[src/rtl/fio_loader_if.sv]
// Host-side streams of the FileIO loader.
//   in_valid/in_ready/in_data    : 32-bit command+data words from the host
//   out_valid/out_ready/out_data : 32-bit response words to the host
// master = host side, slave = loader side.
interface fio_loader_if;
    logic        in_valid;
    logic        in_ready;
    logic [31:0] in_data;
    logic        out_valid;
    logic        out_ready;
    logic [31:0] out_data;

    modport master (
        output in_valid, in_data, out_ready,
        input  in_ready, out_valid, out_data
    );

    modport slave (
        input  in_valid, in_data, out_ready,
        output in_ready, out_valid, out_data
    );
endinterface

[src/rtl/fio_loader.sv]
// FileIO sequencer for gpu_top_checking. Decodes a 32-bit host word stream
// (header op[31:28] base[25:16] cnt[9:0], N = cnt+1) into TM / ICache / MEM /
// latency-table writes, runs the GPU and reports its cycle count, and dumps
// MEM lines back as 32-bit words, MSB word first.
// Ports:
//   clk, rst             : clock, asynchronous active-high reset
//   bus                  : host in/out streams (fio_loader_if.slave)
//   busy, cmd_err        : not idle; sticky unknown-opcode flag
//   *_FIO_TM / *_TM_FIO  : task-manager write, start, clear, finished
//   FileIO_*_ICache      : instruction-cache write port
//   FIO_MEMWRITE/ADDR/WRITE_DATA/READ_DATA : data-memory port
//   FIO_CACHE_*          : cache-latency table write port
module fio_loader #(
    parameter int unsigned mem_depth      = 256,
    parameter int unsigned shmem_depth    = 256,
    parameter int unsigned addr_width     = $clog2(mem_depth + shmem_depth),
    parameter int unsigned mem_addr_width = $clog2(mem_depth),
    parameter int unsigned MEM_RD_LAT     = 1
) (
    input  logic                      clk,
    input  logic                      rst,
    fio_loader_if.slave               bus,
    output logic                      busy,
    output logic                      cmd_err,
    output logic                      Write_Enable_FIO_TM,
    output logic [28:0]               Write_Data_FIO_TM,
    output logic                      start_FIO_TM,
    output logic                      clear_FIO_TM,
    input  logic                      finished_TM_FIO,
    output logic                      FileIO_Wen_ICache,
    output logic [9:0]                FileIO_Addr_ICache,
    output logic [31:0]               FileIO_Din_ICache,
    input  logic [31:0]               FileIO_Dout_ICache,
    output logic                      FIO_MEMWRITE,
    output logic [addr_width-1:0]     FIO_ADDR,
    output logic [255:0]              FIO_WRITE_DATA,
    input  logic [255:0]              FIO_READ_DATA,
    output logic                      FIO_CACHE_LAT_WRITE,
    output logic [4:0]                FIO_CACHE_LAT_VALUE,
    output logic [mem_addr_width-1:0] FIO_CACHE_MEM_ADDR
);
    localparam int unsigned LatW = $clog2(MEM_RD_LAT + 1) + 1;

    typedef enum logic [3:0] {
        StIdle, StTmWr, StIcWr, StMemCol, StMemWr, StEmuWr,
        StRun, StDumpRd, StDumpWait, StDumpOut
    } state_e;

    state_e          state_q, state_d;
    logic [9:0]      base_q, cnt_q, k_q;
    logic [2:0]      word_q;
    logic [LatW-1:0] lat_q;
    logic [223:0]    col_q;
    logic [255:0]    dump_q;
    logic [31:0]     run_cnt_q, res_q;
    logic            done_q;

    logic        acc, out_fire, last;
    logic [3:0]  op;
    logic [31:0] addr_k, addr_n, hdr_base;
    logic        unused;

    assign op       = bus.in_data[31:28];
    assign acc      = bus.in_valid && bus.in_ready;
    assign out_fire = bus.out_valid && bus.out_ready;
    assign last     = (k_q == cnt_q);
    // Wide sums; each port takes its own low bits, which gives the address wrap.
    assign addr_k   = 32'(base_q) + 32'(k_q);
    assign addr_n   = addr_k + 32'd1;
    assign hdr_base = 32'(bus.in_data[25:16]);
    assign unused   = ^{FileIO_Dout_ICache, addr_k, addr_n, hdr_base};

    // State register
    always_ff @(posedge clk or posedge rst) begin
        if (rst) state_q <= StIdle;
        else     state_q <= state_d;
    end

    // Next state
    always_comb begin
        state_d = state_q;
        unique case (state_q)
            StIdle: begin
                if (acc) begin
                    case (op)
                        4'd0:    state_d = StTmWr;
                        4'd1:    state_d = StIcWr;
                        4'd2:    state_d = StMemCol;
                        4'd3:    state_d = StEmuWr;
                        4'd4:    state_d = StRun;
                        4'd5:    state_d = StDumpRd;
                        default: state_d = StIdle;
                    endcase
                end
            end
            StTmWr, StIcWr, StEmuWr: if (acc && last) state_d = StIdle;
            StMemCol:   if (acc && word_q == 3'd7) state_d = StMemWr;
            StMemWr:    state_d = last ? StIdle : StMemCol;
            StRun:      if (done_q && bus.out_ready) state_d = StIdle;
            StDumpRd:   state_d = (MEM_RD_LAT == 0) ? StDumpOut : StDumpWait;
            StDumpWait: if (lat_q == LatW'(MEM_RD_LAT)) state_d = StDumpOut;
            StDumpOut:  if (out_fire && word_q == 3'd7) state_d = last ? StIdle : StDumpRd;
            default:    state_d = StIdle;
        endcase
    end

    // Stream outputs
    always_comb begin
        bus.in_ready  = 1'b0;
        bus.out_valid = 1'b0;
        bus.out_data  = res_q;
        busy          = (state_q != StIdle);
        unique case (state_q)
            StIdle, StTmWr, StIcWr, StEmuWr, StMemCol: bus.in_ready = !rst;
            StRun: bus.out_valid = done_q;
            StDumpOut: begin
                bus.out_valid = 1'b1;
                bus.out_data  = dump_q[255:224];
            end
            default: ;
        endcase
    end

    // Datapath, registered strobes and counters
    always_ff @(posedge clk or posedge rst) begin
        if (rst) begin
            base_q <= '0; cnt_q <= '0; k_q <= '0; word_q <= '0; lat_q <= '0;
            col_q <= '0; dump_q <= '0; run_cnt_q <= '0; res_q <= '0; done_q <= 1'b0;
            cmd_err <= 1'b0;
            Write_Enable_FIO_TM <= 1'b0; Write_Data_FIO_TM <= '0;
            start_FIO_TM <= 1'b0; clear_FIO_TM <= 1'b0;
            FileIO_Wen_ICache <= 1'b0; FileIO_Addr_ICache <= '0; FileIO_Din_ICache <= '0;
            FIO_MEMWRITE <= 1'b0; FIO_ADDR <= '0; FIO_WRITE_DATA <= '0;
            FIO_CACHE_LAT_WRITE <= 1'b0; FIO_CACHE_LAT_VALUE <= '0; FIO_CACHE_MEM_ADDR <= '0;
        end else begin
            Write_Enable_FIO_TM <= 1'b0;
            FileIO_Wen_ICache   <= 1'b0;
            FIO_MEMWRITE        <= 1'b0;
            FIO_CACHE_LAT_WRITE <= 1'b0;
            clear_FIO_TM        <= 1'b0;
            case (state_q)
                StIdle: begin
                    if (acc) begin
                        base_q <= bus.in_data[25:16];
                        cnt_q  <= bus.in_data[9:0];
                        k_q    <= '0;
                        word_q <= '0;
                        case (op)
                            4'd0, 4'd1, 4'd2, 4'd3: ;
                            4'd4: begin
                                start_FIO_TM <= 1'b1;
                                run_cnt_q    <= '0;
                                done_q       <= 1'b0;
                            end
                            4'd5:    FIO_ADDR <= hdr_base[addr_width-1:0];
                            4'd6:    clear_FIO_TM <= 1'b1;
                            default: cmd_err <= 1'b1;
                        endcase
                    end
                end
                StTmWr: if (acc) begin
                    Write_Enable_FIO_TM <= 1'b1;
                    Write_Data_FIO_TM   <= bus.in_data[28:0];
                    k_q                 <= k_q + 10'd1;
                end
                StIcWr: if (acc) begin
                    FileIO_Wen_ICache  <= 1'b1;
                    FileIO_Addr_ICache <= addr_k[9:0];
                    FileIO_Din_ICache  <= bus.in_data;
                    k_q                <= k_q + 10'd1;
                end
                StEmuWr: if (acc) begin
                    FIO_CACHE_LAT_WRITE <= 1'b1;
                    FIO_CACHE_LAT_VALUE <= bus.in_data[4:0];
                    FIO_CACHE_MEM_ADDR  <= addr_k[mem_addr_width-1:0];
                    k_q                 <= k_q + 10'd1;
                end
                StMemCol: if (acc) begin
                    // First word ends up in the top slot after eight shifts.
                    col_q  <= {col_q[191:0], bus.in_data};
                    word_q <= word_q + 3'd1;
                    if (word_q == 3'd7) begin
                        FIO_MEMWRITE   <= 1'b1;
                        FIO_WRITE_DATA <= {col_q, bus.in_data};
                        FIO_ADDR       <= addr_k[addr_width-1:0];
                    end
                end
                StMemWr: k_q <= k_q + 10'd1;
                StRun: begin
                    if (!done_q) begin
                        if (finished_TM_FIO) begin
                            start_FIO_TM <= 1'b0;
                            done_q       <= 1'b1;
                            res_q        <= run_cnt_q;
                        end else begin
                            run_cnt_q <= run_cnt_q + 32'd1;
                        end
                    end
                end
                StDumpRd: begin
                    if (MEM_RD_LAT == 0) dump_q <= FIO_READ_DATA;
                    else                 lat_q  <= LatW'(1);
                end
                StDumpWait: begin
                    if (lat_q == LatW'(MEM_RD_LAT)) dump_q <= FIO_READ_DATA;
                    else                            lat_q  <= lat_q + LatW'(1);
                end
                StDumpOut: if (out_fire) begin
                    dump_q <= {dump_q[223:0], 32'h0};
                    word_q <= word_q + 3'd1;
                    if (word_q == 3'd7) begin
                        k_q <= k_q + 10'd1;
                        // Next line address goes out only once the last word has left.
                        if (!last) FIO_ADDR <= addr_n[addr_width-1:0];
                    end
                end
                default: ;
            endcase
        end
    end
endmodule

[src/flat_wrapper.sv]
// flat-port wrapper written by rule: the top's interface ports become plain ports
module fio_loader_flat 
#(
    parameter int unsigned mem_depth      = 256,
    parameter int unsigned shmem_depth    = 256,
    parameter int unsigned addr_width     = $clog2(mem_depth + shmem_depth),
    parameter int unsigned mem_addr_width = $clog2(mem_depth),
    parameter int unsigned MEM_RD_LAT     = 1
)
  (clk, rst, busy, cmd_err, Write_Enable_FIO_TM, Write_Data_FIO_TM, start_FIO_TM, clear_FIO_TM, finished_TM_FIO, FileIO_Wen_ICache, FileIO_Addr_ICache, FileIO_Din_ICache, FileIO_Dout_ICache, FIO_MEMWRITE, FIO_ADDR, FIO_WRITE_DATA, FIO_READ_DATA, FIO_CACHE_LAT_WRITE, FIO_CACHE_LAT_VALUE, FIO_CACHE_MEM_ADDR, bus_in_valid, bus_in_data, bus_out_ready, bus_in_ready, bus_out_valid, bus_out_data);
  fio_loader_if bus_i ();
  input  logic clk;
  input  logic rst;
  output logic busy;
  output logic cmd_err;
  output logic Write_Enable_FIO_TM;
  output logic [28:0] Write_Data_FIO_TM;
  output logic start_FIO_TM;
  output logic clear_FIO_TM;
  input  logic finished_TM_FIO;
  output logic FileIO_Wen_ICache;
  output logic [9:0] FileIO_Addr_ICache;
  output logic [31:0] FileIO_Din_ICache;
  input  logic [31:0] FileIO_Dout_ICache;
  output logic FIO_MEMWRITE;
  output logic [addr_width-1:0] FIO_ADDR;
  output logic [255:0] FIO_WRITE_DATA;
  input  logic [255:0] FIO_READ_DATA;
  output logic FIO_CACHE_LAT_WRITE;
  output logic [4:0] FIO_CACHE_LAT_VALUE;
  output logic [mem_addr_width-1:0] FIO_CACHE_MEM_ADDR;
  input wire logic [$bits(bus_i.in_valid)-1:0] bus_in_valid;
  input wire logic [$bits(bus_i.in_data)-1:0] bus_in_data;
  input wire logic [$bits(bus_i.out_ready)-1:0] bus_out_ready;
  output wire logic [$bits(bus_i.in_ready)-1:0] bus_in_ready;
  output wire logic [$bits(bus_i.out_valid)-1:0] bus_out_valid;
  output wire logic [$bits(bus_i.out_data)-1:0] bus_out_data;
  assign bus_i.in_valid = bus_in_valid;
  assign bus_i.in_data = bus_in_data;
  assign bus_i.out_ready = bus_out_ready;
  assign bus_in_ready = bus_i.in_ready;
  assign bus_out_valid = bus_i.out_valid;
  assign bus_out_data = bus_i.out_data;
  fio_loader #(.mem_depth(mem_depth), .shmem_depth(shmem_depth), .addr_width(addr_width), .mem_addr_width(mem_addr_width), .MEM_RD_LAT(MEM_RD_LAT)) u_core (.clk(clk), .rst(rst), .bus(bus_i), .busy(busy), .cmd_err(cmd_err), .Write_Enable_FIO_TM(Write_Enable_FIO_TM), .Write_Data_FIO_TM(Write_Data_FIO_TM), .start_FIO_TM(start_FIO_TM), .clear_FIO_TM(clear_FIO_TM), .finished_TM_FIO(finished_TM_FIO), .FileIO_Wen_ICache(FileIO_Wen_ICache), .FileIO_Addr_ICache(FileIO_Addr_ICache), .FileIO_Din_ICache(FileIO_Din_ICache), .FileIO_Dout_ICache(FileIO_Dout_ICache), .FIO_MEMWRITE(FIO_MEMWRITE), .FIO_ADDR(FIO_ADDR), .FIO_WRITE_DATA(FIO_WRITE_DATA), .FIO_READ_DATA(FIO_READ_DATA), .FIO_CACHE_LAT_WRITE(FIO_CACHE_LAT_WRITE), .FIO_CACHE_LAT_VALUE(FIO_CACHE_LAT_VALUE), .FIO_CACHE_MEM_ADDR(FIO_CACHE_MEM_ADDR));
endmodule
[config.mk]
export PLATFORM = ihp-sg13g2
export DESIGN_NAME = fio_loader_flat
export DESIGN_NICKNAME = d
export VERILOG_FILES = /design/src/rtl/fio_loader_if.sv /design/src/rtl/fio_loader.sv /design/src/flat_wrapper.sv
export SDC_FILE = /design/constraint.sdc
export NUM_CORES = 2
export LEC_CHECK = 0
export CORE_MARGIN = 25
export CORE_UTILIZATION = 60
export DETAILED_ROUTE_END_ITERATION = 7
export DONT_BUFFER_PORTS = 1
export PLACE_DENSITY = 0.92
export SLEW_MARGIN = 20
export SYNTH_ARGS = -nofsm -noshare
export SYNTH_HDL_FRONTEND = slang
export SYNTH_SLANG_ARGS = --single-unit
[constraint.sdc]
create_clock -name clk -period 24.4 [get_ports clk]
set_clock_uncertainty 0.1 [all_clocks]
set_input_delay 2.44 -clock clk [delete_from_list [all_inputs] [get_ports clk]]
set_output_delay 2.44 -clock clk [all_outputs]
set_load 0.01 [all_outputs]
## Word-level counts from Yosys, hierarchy flattened

Cells that the tools add are included.
Widths: inputs -> output; s select.

- Word-level logic and storage cells: 164
- Bits in registers: 940
- Output and inout port bits: 391
- Input bits: 325

- Add/sub/neg operators: 6
- Muxes and demuxes: 60
- Reduce and logical (&&, ||, !) cells: 35
- Equality and inequality tests: 36
- Bitwise operators: 2

Operators by type and width:

| kind | count |
|---|---|
| $mux 256 | 2 |
| $pmux 256 s2 | 1 |
| $mux 32 | 5 |
| $pmux 32 s2 | 1 |
| $mux 9 | 7 |
| $mux 10 | 4 |
| $pmux 10 s4 | 1 |
| $add 32x1->32 const B | 1 |
| $pmux 4 s8 | 1 |
| $eq 4x3->1 const B | 7 |
| $pmux 9 s3 | 1 |
| $mux 4 | 6 |
| $ne 2x1->1 const B | 11 |
| $mux 1 | 19 |
| $pmux 3 s6 | 1 |
| $eq 4x2->1 const B | 4 |
| $reduce_and 3->1 | 5 |
| $reduce_and 5->1 | 3 |
| $ne 2x2->1 const B | 7 |
| $mux 3 | 4 |
| $reduce_and 2->1 | 6 |
| $add 10x1->10 const B | 1 |
| $add 10x10->10 | 1 |
| $eq 10x10->1 | 1 |
| other kinds (24) | 39 |

## Logic depth before layout (Yosys ltp)

- Depth after elaboration: 7
- Mapped depth: 13
- Mapped depth without buffers: 8

## Worst setup path before layout

Ideal clock, no wire load.

- Path type: input-to-output
- Start: input port rst
- End: output port bus_in_ready
- Setup slack: 4726 ps
- Path buffers: 0
- Data required time: 21860 ps
- Data arrival time: 17134 ps
- Stages: 2
- Cells stage by stage: inv_1 -> and2_1

- Cells in the longest elaborated chain, start to end: 2

RTL lines:

| what | RTL line | RTL |
|---|---|---|
| from (decl) | flat_wrapper.sv:13 | `input logic rst;` |
| $logic_not 1->1 (no source line) | n/a |  |
| $mux 1 | fio_loader.sv:113 | `unique case (state_q)` |
| to (decl) | flat_wrapper.sv:35 | `output wire logic [$bits(bus_i.in_ready)-1:0] bus_in_ready;` |

Every way passes these cells.

## Final worst setup path

- Start: input port bus_in_valid
- End: register u_core.FIO_WRITE_DATA[156]

- Cells in the longest elaborated chain, start to end: 2

RTL lines:

| what | RTL line | RTL |
|---|---|---|
| from (decl) | flat_wrapper.sv:32 | `input wire logic [$bits(bus_i.in_valid)-1:0] bus_in_valid;` |
| $logic_and 1x1->1 | fio_loader.sv:64 | `assign acc = bus.in_valid && bus.in_ready;` |
| $reduce_and 3->1 (no source line) | n/a |  |
| to (signal assigned) | fio_loader.sv:184 | `FIO_WRITE_DATA <= {col_q, bus.in_data};` |
| to (decl) | fio_loader.sv:36 | `output logic [255:0] FIO_WRITE_DATA,` |

Every way passes these cells.
A chain may end at the register's enable or synchronous reset.

==> results_dict.tcl <==
set metrics [dict create \
    stdcell_area_um2 81700 \
    yosys.area.top_type_share_pct 62.9 \
    final_nets 3514 \
    maxCapViolCount 0 \
    ys_seq_area_share_pct 62.9 \
    powerDensity_nw_per_um2 59.0 \
    cp.required_ns 24.58 \
    synth-seq-cells 940 \
    worst_ir_drop_vdd_mv 0.749 \
    cts_inserted_buffers 167 \
    post-route-min-period_ns 5.44 \
    drive_gt1_share_pct 5.85 \
    die_area_um2 159000 \
    fmax_mhz 184 \
    fin_crit_sh_pct 22.3 \
    hp-class "reg2reg" \
    synthFlopType "dfrbpq_1" \
    ys_warn_count 1 \
    worstPathArrival_ns 5.62 \
    vias_per_cell 7.95 \
    fin_setup_tns_ns 0 \
    yosys.area.top_type "dfrbpq_1" \
    relSlewSlack_pct 54.9 \
    cts_root_buf "buf_16" \
    port_buffers 0 \
    ys_types 35 \
    first_global_vias 25300 \
    vias 25400 \
    post-dp-hpwl_um 121000 \
    fin_util_pct 67.4 \
    worstMarginPinSlew_ns 1.13 \
    violations "max-fanout violations" \
    area_growth_pct 11.5 \
    cts-resized-gates 0 \
    worst-r2r-setup-slack_ns 20.65 \
    syn-instance-count 2905 \
    rsz0062_at_grt "false" \
    crit_path_start_kind "input port" \
    cts_hold_buf 0 \
    synthesis.area_um2 73200 \
    postPlaceCellArea_um2 73600 \
    drtAntennaViolNets 0 \
    cts_setup_buffers 0 \
    dr.pass1.iters 5 \
    fp.dieH_um 399 \
    status "finished with violations" \
    initial_core_util_pct 60.4 \
    critPathKind "in2reg" \
    drc 0 \
    die_x_um 399 \
    synth_area_per_cell_um2 25.2 \
    wire_per_inst_um 52.0 \
    path_common_cell "buf_1" \
    yosys.cell_count.top_type "mux2_1" \
    cpPeakStageDelay_ns 0.89 \
    grt_max_degree 17 \
    core_area_um2 121000 \
    htree_levels 5 \
    clkLatencyLatePin_ns 0.40 \
    gp_congestion 0.617 \
    clkTransAtPathRegs_ns 0.02 \
    rows 92 \
    antenna_found_initial 1 \
    synthTopCellsByCount "1,014 x mux2_1, 940 x dfrbpq_1, 165 x buf_1, 109 x o21ai_1, 95 x nand2_1" \
    cp_slowest_cell "nor3_1" \
    holdWs_ns 0.185 \
    cp-end-kind "register" \
    drv_fanout 1 \
    hold_viol_final 0 \
    setup_viol 0 \
    clock_path_buffers 4 \
    grt_pass1_wl_um 235000 \
    grt_overflow_total 0 \
    synthTopCellsByArea "dfrbpq_1 63%, mux2_1 25%, buf_1 1.6%" \
    diodes 0 \
    crit_fanout 8 \
    cp_cell_sequence "nor2b_1 > nand2_1 > nor3_1 > buf_1 > buf_1 > buf_1 > buf_1 > buf_1 > buf_1 > mux2_1" \
    wirelength_um 166000 \
    drv_slew 0 \
    io-pin-count 716 \
    cts.sinks 940 \
    grt_util_all_layers_pct 13.1 \
    drt_iter0_drc 2030 \
    cellLeakagePower_nw 3240 \
    cts_tree "done" \
    synth_nets 3230 \
    taps 0 \
]
sequential cells by signal (all words and copies together), names as in the netlist, 5 cells and up:
| name | cells |
|---|---|
| u_core.res_q | 32 |
| u_core.FIO_ADDR | 9 |
| u_core.FIO_CACHE_MEM_ADDR | 8 |
| u_core.run_cnt_q | 32 |
| u_core.k_q | 10 |
| u_core.col_q | 224 |
| u_core.Write_Data_FIO_TM | 29 |
| u_core.FileIO_Din_ICache | 32 |
| u_core.FIO_WRITE_DATA | 256 |
| u_core.cnt_q | 10 |
| u_core.dump_q | 256 |
| u_core.base_q | 10 |
| u_core.FileIO_Addr_ICache | 10 |
| u_core.FIO_CACHE_LAT_VALUE | 5 |
cell type report:
cell class                      instances  area, um2
Clock inverter                          1       10.9
Clock buffer                          177       8030
Timing Repair Buffer                  368       2670
Multi-Input combinational cell       1656      24600
Fill cell                            4417      39500
Inverter                               56        307
Sequential cell                       940      46000
report_power, final:
part	internal, mW	switching (mW)
sequential	2.57	0.205
clock	1.06	0.503
combinational	0.253	0.229
final timing paths:
check / start / endpoint / depth (start not counted)
max: bus_in_valid / u_core.FIO_WRITE_DATA[156] / 10
min in group asynchronous: rst / u_core.FileIO_Din_ICache[30] / 1
min reg2reg: u_core.dump_q[44] / u_core.dump_q[44] / 2
max in group asynchronous: rst / u_core.col_q[199] / 13
min: u_core.dump_q[44] / u_core.dump_q[44] / 2
max reg2reg: u_core.state_q[0] / u_core.FIO_WRITE_DATA[156] / 11
per-stage QoR:
stage | std cells | power, mW | setup slack (ns)
after CTS | 3198 | 4.81 | 19.08
after detailed placement | 3020 | 3.25 | 18.73
after global routing | 3198 | 4.94 | 18.87
final | 3198 | 4.82 | 18.96
after global placement | 3020 | 3.21 | 18.77
after floorplan | 2905 | 3.21 | 4.73
critical path, delay by kind of cell:
| kind | cells | cell delay [ns] |
|---|---|---|
| multiplexers | 1 | 0.22 |
| buffers and inverters | 6 | 1.63 |
| AND/OR/NAND/NOR | 3 | 1.31 |
metal layers:
metal / part of all wire (%) / vias to the layer above / GRT usage [%] / wire, um
Metal3: 42 / 1017 / 19.7 / 70400
Metal1: - / 11600 / - / -
Metal2: 52 / 12900 / 33.2 / 87300
Metal5: 0.066 / - / 0 / 110
Metal4: 5.1 / 12 / 0.883 / 8490
cell families after synthesis:
logic type             count (synthesis)  synth area share, %
flip-flops                           940                 62.9
buffers and inverters                309                 3.51
XOR/XNOR                              58                 1.15
AND/OR/NAND/NOR                      338                 4.04
AO/OA/AOI/OAI                        246                 3.28
multiplexers                        1014                 25.1
layout by cell type, fill, tap and decap left out, types with 4 or more instances in the layout:
master | netlist | routed
nor4_1 | 12 | 12
nor2b_1 | 5 | 5
and2_1 | 50 | 50
nor3_1 | 13 | 13
nand2b_1 | 16 | 16
a21oi_1 | 73 | 73
o21ai_1 | 109 | 109
dfrbpq_1 | 940 | 940
or2_1 | 8 | 8
xor2_1 | 24 | 24
buf_16 | 1 | 177
a21o_1 | 11 | 11
nand4_1 | 11 | 11
and4_1 | 8 | 8
nor2_1 | 77 | 77
xnor2_1 | 34 | 34
nor4_2 | 4 | 4
a221oi_1 | 9 | 9
nand3_1 | 21 | 21
nand3b_1 | 4 | 4
inv_1 | 55 | 55
buf_1 | 165 | 368
a22oi_1 | 43 | 43
mux2_1 | 1014 | 1014
nand2_1 | 95 | 95
and3_1 | 6 | 6
No activity file was read; power rests on OpenSTA's default activity.
